--- src/rtl/uart_tx_arbiter.sv ---
// uart_tx_arbiter: round-robin sharing of one UART transmitter.
// Optional start timeout is enabled with `define UART_TX_ARB_TIMEOUT_EN.
module uart_tx_arbiter #(
  parameter int NUM_REQ       = 4,
  parameter int DATA_BITS     = 8,
  parameter int START_TIMEOUT = 1024
) (
  input  logic                           SysClk,
  input  logic                           Rst,
  input  logic [NUM_REQ-1:0]             Req,
  input  logic [NUM_REQ*DATA_BITS-1:0]   Req_Data,
  output logic [NUM_REQ-1:0]             Ack,
  output logic [NUM_REQ-1:0]             Done,
  output logic [$clog2(NUM_REQ)-1:0]     Grant_Id,
  output logic                           Arb_Busy,
  output logic [DATA_BITS-1:0]           Tx_Data,
  output logic                           Transmit_Start,
  input  logic                           Tx_Busy,
  output logic                           Timeout_Err
);

  localparam int IDW = $clog2(NUM_REQ);

  typedef enum logic [1:0] {
    IDLE,
    START,
    WAIT_DONE
  } state_t;

  state_t               state, state_nxt;
  logic [IDW-1:0]       last, last_nxt;
  logic [IDW-1:0]       gid_nxt, win, idx;
  logic                 found;
  logic [NUM_REQ-1:0]   ack_nxt, done_nxt;
  logic [DATA_BITS-1:0] txd_nxt;
  logic                 start_nxt;

`ifdef UART_TX_ARB_TIMEOUT_EN
  localparam int CW = $clog2(START_TIMEOUT + 1);
  logic [CW-1:0] cnt, cnt_nxt;
  logic          tmo_nxt;
`endif

  // Round-robin search: nearest requester after the last one served wins
  always_comb begin
    win   = '0;
    idx   = '0;
    found = 1'b0;
    for (int off = NUM_REQ; off >= 1; off--) begin
      idx = IDW'((int'(last) + off) % NUM_REQ);
      if (Req[idx]) begin
        found = 1'b1;
        win   = idx;
      end
    end
  end

  // Next-state and registered-output logic
  always_comb begin
    state_nxt = state;
    last_nxt  = last;
    gid_nxt   = Grant_Id;
    txd_nxt   = Tx_Data;
    start_nxt = Transmit_Start;
    ack_nxt   = '0;
    done_nxt  = '0;
`ifdef UART_TX_ARB_TIMEOUT_EN
    cnt_nxt   = cnt;
    tmo_nxt   = 1'b0;
`endif
    unique case (state)
      IDLE: begin
        if (found && !Tx_Busy) begin
          txd_nxt      = Req_Data[int'(win)*DATA_BITS +: DATA_BITS];
          gid_nxt      = win;
          ack_nxt[win] = 1'b1;
          start_nxt    = 1'b1;
          state_nxt    = START;
`ifdef UART_TX_ARB_TIMEOUT_EN
          cnt_nxt      = '0;
`endif
        end
      end
      START: begin
        if (Tx_Busy) begin
          start_nxt = 1'b0;
          state_nxt = WAIT_DONE;
        end
`ifdef UART_TX_ARB_TIMEOUT_EN
        else if (cnt == CW'(START_TIMEOUT - 1)) begin
          start_nxt          = 1'b0;
          tmo_nxt            = 1'b1;
          done_nxt[Grant_Id] = 1'b1;
          last_nxt           = Grant_Id;
          state_nxt          = IDLE;
        end else begin
          cnt_nxt = cnt + 1'b1;
        end
`endif
      end
      WAIT_DONE: begin
        if (!Tx_Busy) begin
          done_nxt[Grant_Id] = 1'b1;
          last_nxt           = Grant_Id;
          state_nxt          = IDLE;
        end
      end
      default: state_nxt = IDLE;
    endcase
  end

  // State, pointer and output registers
  always_ff @(posedge SysClk or posedge Rst) begin
    if (Rst) begin
      state          <= IDLE;
      last           <= IDW'(NUM_REQ - 1);
      Grant_Id       <= '0;
      Tx_Data        <= '0;
      Transmit_Start <= 1'b0;
      Ack            <= '0;
      Done           <= '0;
      Arb_Busy       <= 1'b0;
    end else begin
      state          <= state_nxt;
      last           <= last_nxt;
      Grant_Id       <= gid_nxt;
      Tx_Data        <= txd_nxt;
      Transmit_Start <= start_nxt;
      Ack            <= ack_nxt;
      Done           <= done_nxt;
      Arb_Busy       <= (state_nxt != IDLE);
    end
  end

`ifdef UART_TX_ARB_TIMEOUT_EN
  // Start-handshake watchdog counter and error pulse
  always_ff @(posedge SysClk or posedge Rst) begin
    if (Rst) begin
      cnt         <= '0;
      Timeout_Err <= 1'b0;
    end else begin
      cnt         <= cnt_nxt;
      Timeout_Err <= tmo_nxt;
    end
  end
`else
  assign Timeout_Err = 1'b0;
`endif

endmodule

--- config.mk ---
export PLATFORM = asap7
export DESIGN_NAME = uart_tx_arbiter
export DESIGN_NICKNAME = d
export VERILOG_FILES = /design/src/rtl/uart_tx_arbiter.sv
export SDC_FILE = /design/constraint.sdc
export NUM_CORES = 1
export LEC_CHECK = 0
export BUFFER_PORTS_ARGS = -buffer_cell BUFx2_ASAP7_75t_R
export CAP_MARGIN = 20
export CORE_ASPECT_RATIO = 0.8
export CORE_MARGIN = 1
export CORE_UTILIZATION = 58
export CORNER = WC
export CTS_CLUSTER_DIAMETER = 20
export DETAILED_ROUTE_END_ITERATION = 8
export PLACE_DENSITY = 0.87
export SLEW_MARGIN = 25
export SYNTH_ARGS = -nofsm -noshare
export SYNTH_HDL_FRONTEND = slang
export SYNTH_SLANG_ARGS = --single-unit
--- constraint.sdc ---
# times in ps, capacitances in fF
create_clock -name SysClk -period 1016 [get_ports SysClk]
set_input_delay 0 -clock SysClk [delete_from_list [all_inputs] [get_ports SysClk]]
set_output_delay 0 -clock SysClk [all_outputs]
set_load 5 [all_outputs]
After elaboration in Yosys (flattened, before gate mapping). Cells that the tools add are included.

Register bits: 24. Input bits: 39. Logic and storage cells: 67.

Add/sub/neg operators: 4. Order comparisons: 8. Equal/unequal tests: 4. Shifts and indexed selects: 1. Muxes and demuxes: 31. Bitwise gates (word level): 1. Reductions and logical operators: 10.

Operator list (count): indexed part select 32 x 6 -> 8 bit (1); less-than comparator 2 x 3 -> 1 bit (second input constant) (6); 2-to-1 mux 4 bit (4); 2-to-1 mux 2 bit (7); 2-to-1 mux 1 bit (12); binary-select mux 1 bit (select 2 bit) (4); one-hot mux 2 bit (3 select lines) (1); adder 2 x 1 -> 2 bit (second input constant) (2); adder 2 bit (second input constant) (2); demux 1 bit (select 2 bit) (2); greater-or-equal comparator 2 x 1 -> 1 bit (second input constant) (2); inequality test 2 bit (second input constant) (2); AND reduction 2 bit (2); nonzero test 2 bit (2); logical AND 1 bit (3); AND reduction 3 bit (1); == test 2 x 1 -> 1 bit (second input constant) (1); == test 2 bit (second input constant) (1); logical NOT 2 bit (1); one-hot mux 1 bit (2 select lines) (1); logical NOT 1 bit (1); NOT 1 bit (1).

Depth between registers and ports, before layout. Gate-level depths: netlist (run 1).

Word-level depth: 13. Mapped depth: 7. Mapped depth without buffers: 5.

Worst setup path after synthesis (run 1). OpenSTA, ideal clock, no wires.

Path type: reg-to-reg. Start: register last[1]. End: register Tx_Data[0]. Data arrival time: 424.1 ps. Data required time: 982.9 ps. Slack: 558.8 ps. Stages on the path, launching flop included: 8. Clock period less this slack: 457.2 ps. Path through: DFFASRHQNx1 > INVx2 > BUFx6f > OA211x2 > AOI211x1 > BUFx3 > AND4x1 > OR4x2.

Longest elaborated chain between the ends: 9. Elaborated cells between the ends (all ways): 23. Those cells by class: add/sub: 4; shift: 1; mux: 16; reduce/logical: 2.

RTL lines: from (decl) (RTL line 31) `logic [IDW-1:0] last, last_nxt;`; from (signal assigned) (RTL line 116) `last <= IDW'(NUM_REQ - 1);`; from (signal assigned) (RTL line 125) `last <= last_nxt;`; branches (longest 9 deep; another with adder 2 x 1 -> 2 bit); to (signal assigned) (RTL line 127) `Tx_Data <= txd_nxt;`; to (decl) (RTL line 16) `output logic [DATA_BITS-1:0] Tx_Data,`.

Parallel ways; which one is timed is not known. The select of a mux whose other input is x is not followed. A chain may end at the register's enable or synchronous reset.

Final worst setup path (run 1).
Start: register last[1]. End: register Tx_Data[1].

The elaborated chain is that of the path after synthesis.

==> results of run 1 <==
==> cell usage after synthesis (3+ instances only) <==
cell type	number
AND2x2	21
AND3x1	7
AND4x1	17
AO21x1	5
AO222x2	8
AO31x2	8
AOI221x1	9
BUFx12f	3
BUFx2	10
BUFx3	4
DFFASRHQNx1	24
INVx1	35
NOR2x1	11
OA211x2	9
OA21x2	4
OR4x2	7
==> routing by layer <==
layer  GRT usage, %  vias to the layer above
M3             14.6                      165
M1                -                      879
M5             3.24                        0
M2             19.5                     1131
M4             2.14                       27
M7                0                        -
M6                0                        0
==> worst max path at each step <==
| stage | cells past startpoint | endpoint | slack (ps) |
|---|---|---|---|
| 6_report | 6 | Tx_Data[1] | 385 |
| 5_1_grt | 6 | Tx_Data[1] | 367 |
| 2_1_floorplan | 7 | Tx_Data[0] | 559 |
| 3_3_place_gp | 5 | Tx_Data[1] | 435 |
| 3_5_place_dp | 5 | Tx_Data[2] | 429 |
| 4_1_cts | 6 | Tx_Data[1] | 396 |
==> power by group through the flow <==
stage / logic [mW] / registers [mW] / clock network (mW)
global route: 0.0688 / 0.0342 / 0.00995
CTS: 0.0627 / 0.0353 / 0.00953
floorplan: 0.0592 / 0.0327 / 0
finish: 0.0660 / 0.0337 / 0.00951
detailed placement: 0.0611 / 0.0359 / 0
global placement: 0.0606 / 0.0357 / 0
==> cells by family (layout without fill, tap and decap cells) <==
family	count (synthesis)	count (layout)	share of synthesized area [%]
AO/OA/AOI/OAI	49	49	28.5
XOR/XNOR	1	1	0.577
buffers and inverters	56	123	13.8
flip-flops	24	24	32.7
other	2	25	0.315
AND/OR/NAND/NOR	71	71	24.1
==> through the flow <==
step,hold slack [ps],cell area (um2)
finish,1.58,34.3
global route,5.87,34.3
CTS,0.289,33.6
detailed placement,46.1,32.4
global placement,45.9,32.4
floorplan,10.0,28.8
==> area by class of cell <==
class | count | area, um2 | area share (%)
multi-input cells | 121 | 14.8 | 43.1
flip-flops and latches | 24 | 9.10 | 26.6
repair buffers | 82 | 6.04 | 17.6
inverters | 37 | 1.68 | 4.89
well taps | 44 | 1.28 | 3.74
tie cells | 25 | 1.09 | 3.19
clock buffers | 3 | 0.219 | 0.638
clock inverters | 1 | 0.0729 | 0.213
==> repair_timing <==
item | CTS | global route
hold endpoints to repair | 37 | 6
setup buffers | 0 | 0
gates resized for setup | 0 | 0
hold buffers | 13 | 6
==> placed cells by master, fill, tap and decap left out, types with 2 or more instances in the layout <==
| cell | synthesis | final |
|---|---|---|
| AND2x2 | 21 | 21 |
| AND3x1 | 7 | 7 |
| AND4x1 | 17 | 17 |
| AO21x1 | 5 | 5 |
| AO222x2 | 8 | 8 |
| AO31x2 | 8 | 8 |
| AOI21x1 | 2 | 2 |
| AOI221x1 | 9 | 9 |
| BUFx2 | 10 | 83 |
| DFFASRHQNx1 | 24 | 24 |
| INVx1 | 35 | 35 |
| NAND2x1 | 2 | 2 |
| NOR2x1 | 11 | 11 |
| OA211x2 | 9 | 9 |
| OA21x2 | 4 | 4 |
| OR2x2 | 2 | 2 |
| OR3x1 | 2 | 2 |
| OR4x1 | 2 | 2 |
| OR4x2 | 7 | 7 |
| TIEHIx1 | 1 | 24 |
==> critical path: stages, from the launching register on <==
cell         delay, ps
DFFASRHQNx1        131
INVx2               64
AO21x1             126
AOI221x1           150
AND4x1              60
OR4x2               65
BUFx2               31
==> registers in the layout, summed over array words and instances (netlist names) <==
| signal | count |
|---|---|
| Ack | 4 |
| Arb_Busy | 1 |
| Done | 4 |
| Grant_Id | 2 |
| Transmit_Start | 1 |
| Tx_Data | 8 |
| last | 2 |
| state | 2 |
==> reports/metrics.cfg, run 1 <==
[status]
outcome=finished, final reports clean

[layout]
nets=333
area_growth_pct=23.2
post_route_cells_drive_above_1_share_pct=51.2
fill_cells=247
final_cells=337
fin_util_pct=75.2
num_antenna_cells=0

[detailed_routing]
vias=2202
wl_m3_um=245
wirelength_um=539
ant_nets=0
dr_wl_m4_um=64
wl_per_cell_um=1.60
dr.first_iter.drc_count=64
avgViaCountPerCell=6.53
m2_length_um=199
routed.top_layer=M5
drc=0
drt-pass1-iter-count=3

[worst_setup_path]
reg2reg_from=last[1]
path_class=flip-flop to flip-flop
cp_max_fo=18
ff2ff_setup_slack_ps=385
cp-end-kind=flip-flop
ff2ff_path_depth=6
crit_arrival_ps=706
rr_endpoint=Tx_Data[1]
critical_path_required_ps=1091
crit_path_start_kind=flip-flop
startpoint=last[1]

[timing]
rsz0062_at_grt=no
slew_violations=0
layout_setup_ws_ps=385
setup_viol=0
setup_tns_ps=0
fin_crit_ps=631
max_slew_margin_pct=33.2
fmax_mhz=1580
finalCritPeriodShare_pct=62.1
fin_skew_ps=7.28
hold_viol_final=0
tightestPinTransition_ps=214

[clock_network]
cts_tree=done
htree_levels=1
cts_buffers=3
cts.sinks=24
clkTransAtPathRegs_ps=65
cts_root_buffer=BUFx2
clock_latency_ps=74
cts_buffer_depth=2

[power]
total_power_mw=0.109
sw_frac_of_total_pct=45.7
p_comb_share_pct=60.5
p_seq_share_pct=30.8
p_int_mw=0.0590
power_frac_clock_pct=8.7
p_sw_mw=0.0499
power.density_nw_per_um2=3190
ir_worst_vdd_uv=1240
leakagePower_nw=333

[logic_synthesis]
avgSynthCellArea_um2=0.137
yosysSeqAreaShare_pct=32.7
yosysTopAreaCell=DFFASRHQNx1
synth_seq_cells=24
yosysWarnings=1
synth.cell_area_um2=27.8
synth-async-reset-ratio_pct=100
synthTopCellsByArea=DFFASRHQNx1, AO31x2, AND2x2
synth_top_area_share_pct=32.7
syn-instance-count=203
synthFlopType=DFFASRHQNx1
synthDistinctLibCells=31

[floorplan]
io_pins=60
die_y_um=8.19
dieArea_um2=79.8
rows=22
die_w_um=9.74
core_area_um2=45.5
start_util_pct=61.0

[hold_path]
hp-start=Tx_Busy
hold_class=input port to flip-flop
min_to=state[0]
whs_path_depth=5

[grt]
grt_pass1_wl_um=863
grt_pass1_vias=1952
grt-ovfl-total=0
grt_max_degree=35
grt_usage_pct=8.03

[placement]
place_congestion=0.502
port_buffers=58
pre_cts_ws_ps=429
dp.cells=312
dpl.hpwl_um=399

[flow_run]
drv_cap=0

(Power assumes the default switching activity.)
==> run 2, diff against run 1 <==
CORE_UTILIZATION = 54   (was 58)
PLACE_DENSITY = 0.82   (was 0.87)
clock period = 640 ps   (was 1016 ps; I/O delays follow)
==> reports/metrics.cfg, run 2 (same netlist as run 1, synthesis figures left out) <==
[clock_network]
cts_tree=done  ; unchanged
clkTransAtPathRegs_ps=67  ; was 65 ps
cts.sinks=24  ; unchanged
cts_root_buffer=BUFx2  ; unchanged
clock_latency_ps=73  ; was 74 ps
cts_buffer_depth=2  ; unchanged
htree_levels=1  ; unchanged
cts_buffers=3  ; unchanged

[floorplan]
core_area_um2=49.6  ; was 45.5 um2
start_util_pct=56.0  ; was 61.0%
die_y_um=8.42  ; was 8.19 um
dieArea_um2=84.4  ; was 79.8 um2
die_w_um=10.0  ; was 9.74 um
rows=23  ; was 22
io_pins=60  ; unchanged

[timing]
rsz0062_at_grt=no  ; unchanged
setup_tns_ps=0  ; unchanged
hold_viol_final=0  ; unchanged
fmax_mhz=1700  ; was 1580 MHz
slew_violations=0  ; unchanged
setup_viol=0  ; unchanged
fin_skew_ps=7.36  ; was 7.28 ps
finalCritPeriodShare_pct=91.9  ; was 62.1%
max_slew_margin_pct=35.4  ; was 33.2%
tightestPinTransition_ps=207  ; was 214 ps
fin_crit_ps=588  ; was 631 ps

[layout]
layout_common_cells=BUFx2, INVx1, DFFASRHQNx1, TIEHIx1, AND2x2  ; unchanged
area_growth_pct=24.4  ; was 23.2%
reg.largest.list=Tx_Data (8), Ack (4), Done (4)  ; unchanged
final_area_um2=34.6  ; was 34.3 um2
layout_commonest_cell=BUFx2  ; unchanged
post_route_cells_drive_above_1_share_pct=51.9  ; was 51.2%
num_antenna_cells=0  ; unchanged
fill_cells=270  ; was 247
nets=337  ; was 333
regMostFlops=Tx_Data  ; unchanged
largest_reg_flops=8  ; unchanged

[grt]
grt_pass1_wl_um=862  ; was 863 um
grt-ovfl-total=0  ; unchanged
grt_max_degree=23  ; was 35
grt_usage_pct=7.59  ; was 8.03%
grt_pass1_vias=1953  ; was 1952

[worst_setup_path]
critical_path_required_ps=715  ; was 1091 ps
slowest_delay_ps=133  ; was 150 ps
crit_arrival_ps=663  ; was 706 ps
ff2ff_path_depth=6  ; unchanged
cpMaxStageDelayCell=DFFASRHQNx1  ; was AOI221x1
cp-end-kind=flip-flop  ; unchanged
cp_max_fo=13  ; was 18
crit_path_start_kind=flip-flop  ; unchanged
worstPathCellList=INVx2 > AO21x1 > AOI221x1 > AND4x1 > OR4x2 > BUFx2  ; unchanged
path_class=flip-flop to flip-flop  ; unchanged

[placement]
port_buffers=58  ; unchanged
place_congestion=0.523  ; was 0.502
dpl.hpwl_um=397  ; was 399 um
placed_cell_area_um2=32.6  ; was 32.4 um2

[flow_run]
drv_cap=0  ; unchanged

[detailed_routing]
ant_nets=0  ; unchanged
dr.first_iter.drc_count=53  ; was 64
wirelength_um=520  ; was 539 um
wl_per_cell_um=1.52  ; was 1.60 um
drt-pass1-iter-count=4  ; was 3
vias=2161  ; was 2202
drc=0  ; unchanged
avgViaCountPerCell=6.30  ; was 6.53

[power]
ir_worst_vdd_uv=2230  ; was 1240 uV
leakagePower_nw=337  ; was 333 nW
power.density_nw_per_um2=4990  ; was 3190 nW/um2

[status]
outcome=finished, final reports clean  ; unchanged

[hold_path]
hold_class=input port to flip-flop  ; unchanged
whs_path_depth=4  ; was 5

run 2: routing by layer:
metal	GRT usage, %	share of wire, %	vias up	routed length (um)
M2	18.9	40	1095	206
M7	0	0	-	0
M6	0	0	0	0
M1	-	-	887	-
M5	2.30	4.2	0	22
M4	2.67	14	28	72
M3	13.5	42	151	219
run 2: power breakdown:
group / total (mW) / switching (mW) / internal (mW)
logic: 0.103 / 0.0579 / 0.0452
registers: 0.0542 / 0.0103 / 0.0439
clock network: 0.0151 / 0.0108 / 0.00438
total: 0.173 / 0.0790 / 0.0934
run 2: timing repair:
item | in CTS | in global routing
setup buffers | 0 | 0
hold buffers | 13 | 8
endpoints found under the hold margin | 29 | 7
gates resized for setup | 0 | 0
run 2: area by class of cell:
| class | count | area [um2] | share of cell area [%] |
|---|---|---|---|
| Tap cell | 46 | 1.34 | 3.88 |
| Multi-Input combinational cell | 121 | 14.8 | 42.7 |
| Clock buffer | 3 | 0.219 | 0.632 |
| Tie cell | 25 | 1.09 | 3.16 |
| Clock inverter | 1 | 0.0729 | 0.211 |
| Sequential cell | 24 | 9.10 | 26.3 |
| Inverter | 37 | 1.68 | 4.85 |
| Timing Repair Buffer | 86 | 6.30 | 18.2 |
run 2: worst paths after layout:
path                        startpoint    endpoint  slack [ps]
hold reg to reg            Grant_Id[1]     Done[3]         103
setup / recovery               last[1]  Tx_Data[7]          52
hold / removal                  Req[2]      Ack[1]           6
min in group asynchronous          Rst      Ack[2]          18
max in group asynchronous          Rst     last[0]         460
setup reg to reg               last[1]  Tx_Data[7]          52
run 2: critical path: cells and delay by family (launching register included):
family / cells / cell delay, ps
buffers and inverters: 2 / 96
AOI/OAI and AO/OA: 2 / 231
DFF: 1 / 133
and+or+nand+nor: 2 / 126
run 2: through the flow:
step                      utilization (%)  power, mW  std cells  hold WS (ps)  setup slack (ps)
final                                69.7      0.173        343          5.55              51.8
after global routing                 69.7      0.179        343          6.09              37.2
after CTS                            68.2      0.171        333         0.493              73.7
after detailed placement             65.7      0.155        316          45.8              97.7
after global placement               65.7      0.154        316          46.1               106
after floorplan                         -      0.146        226          10.0               183
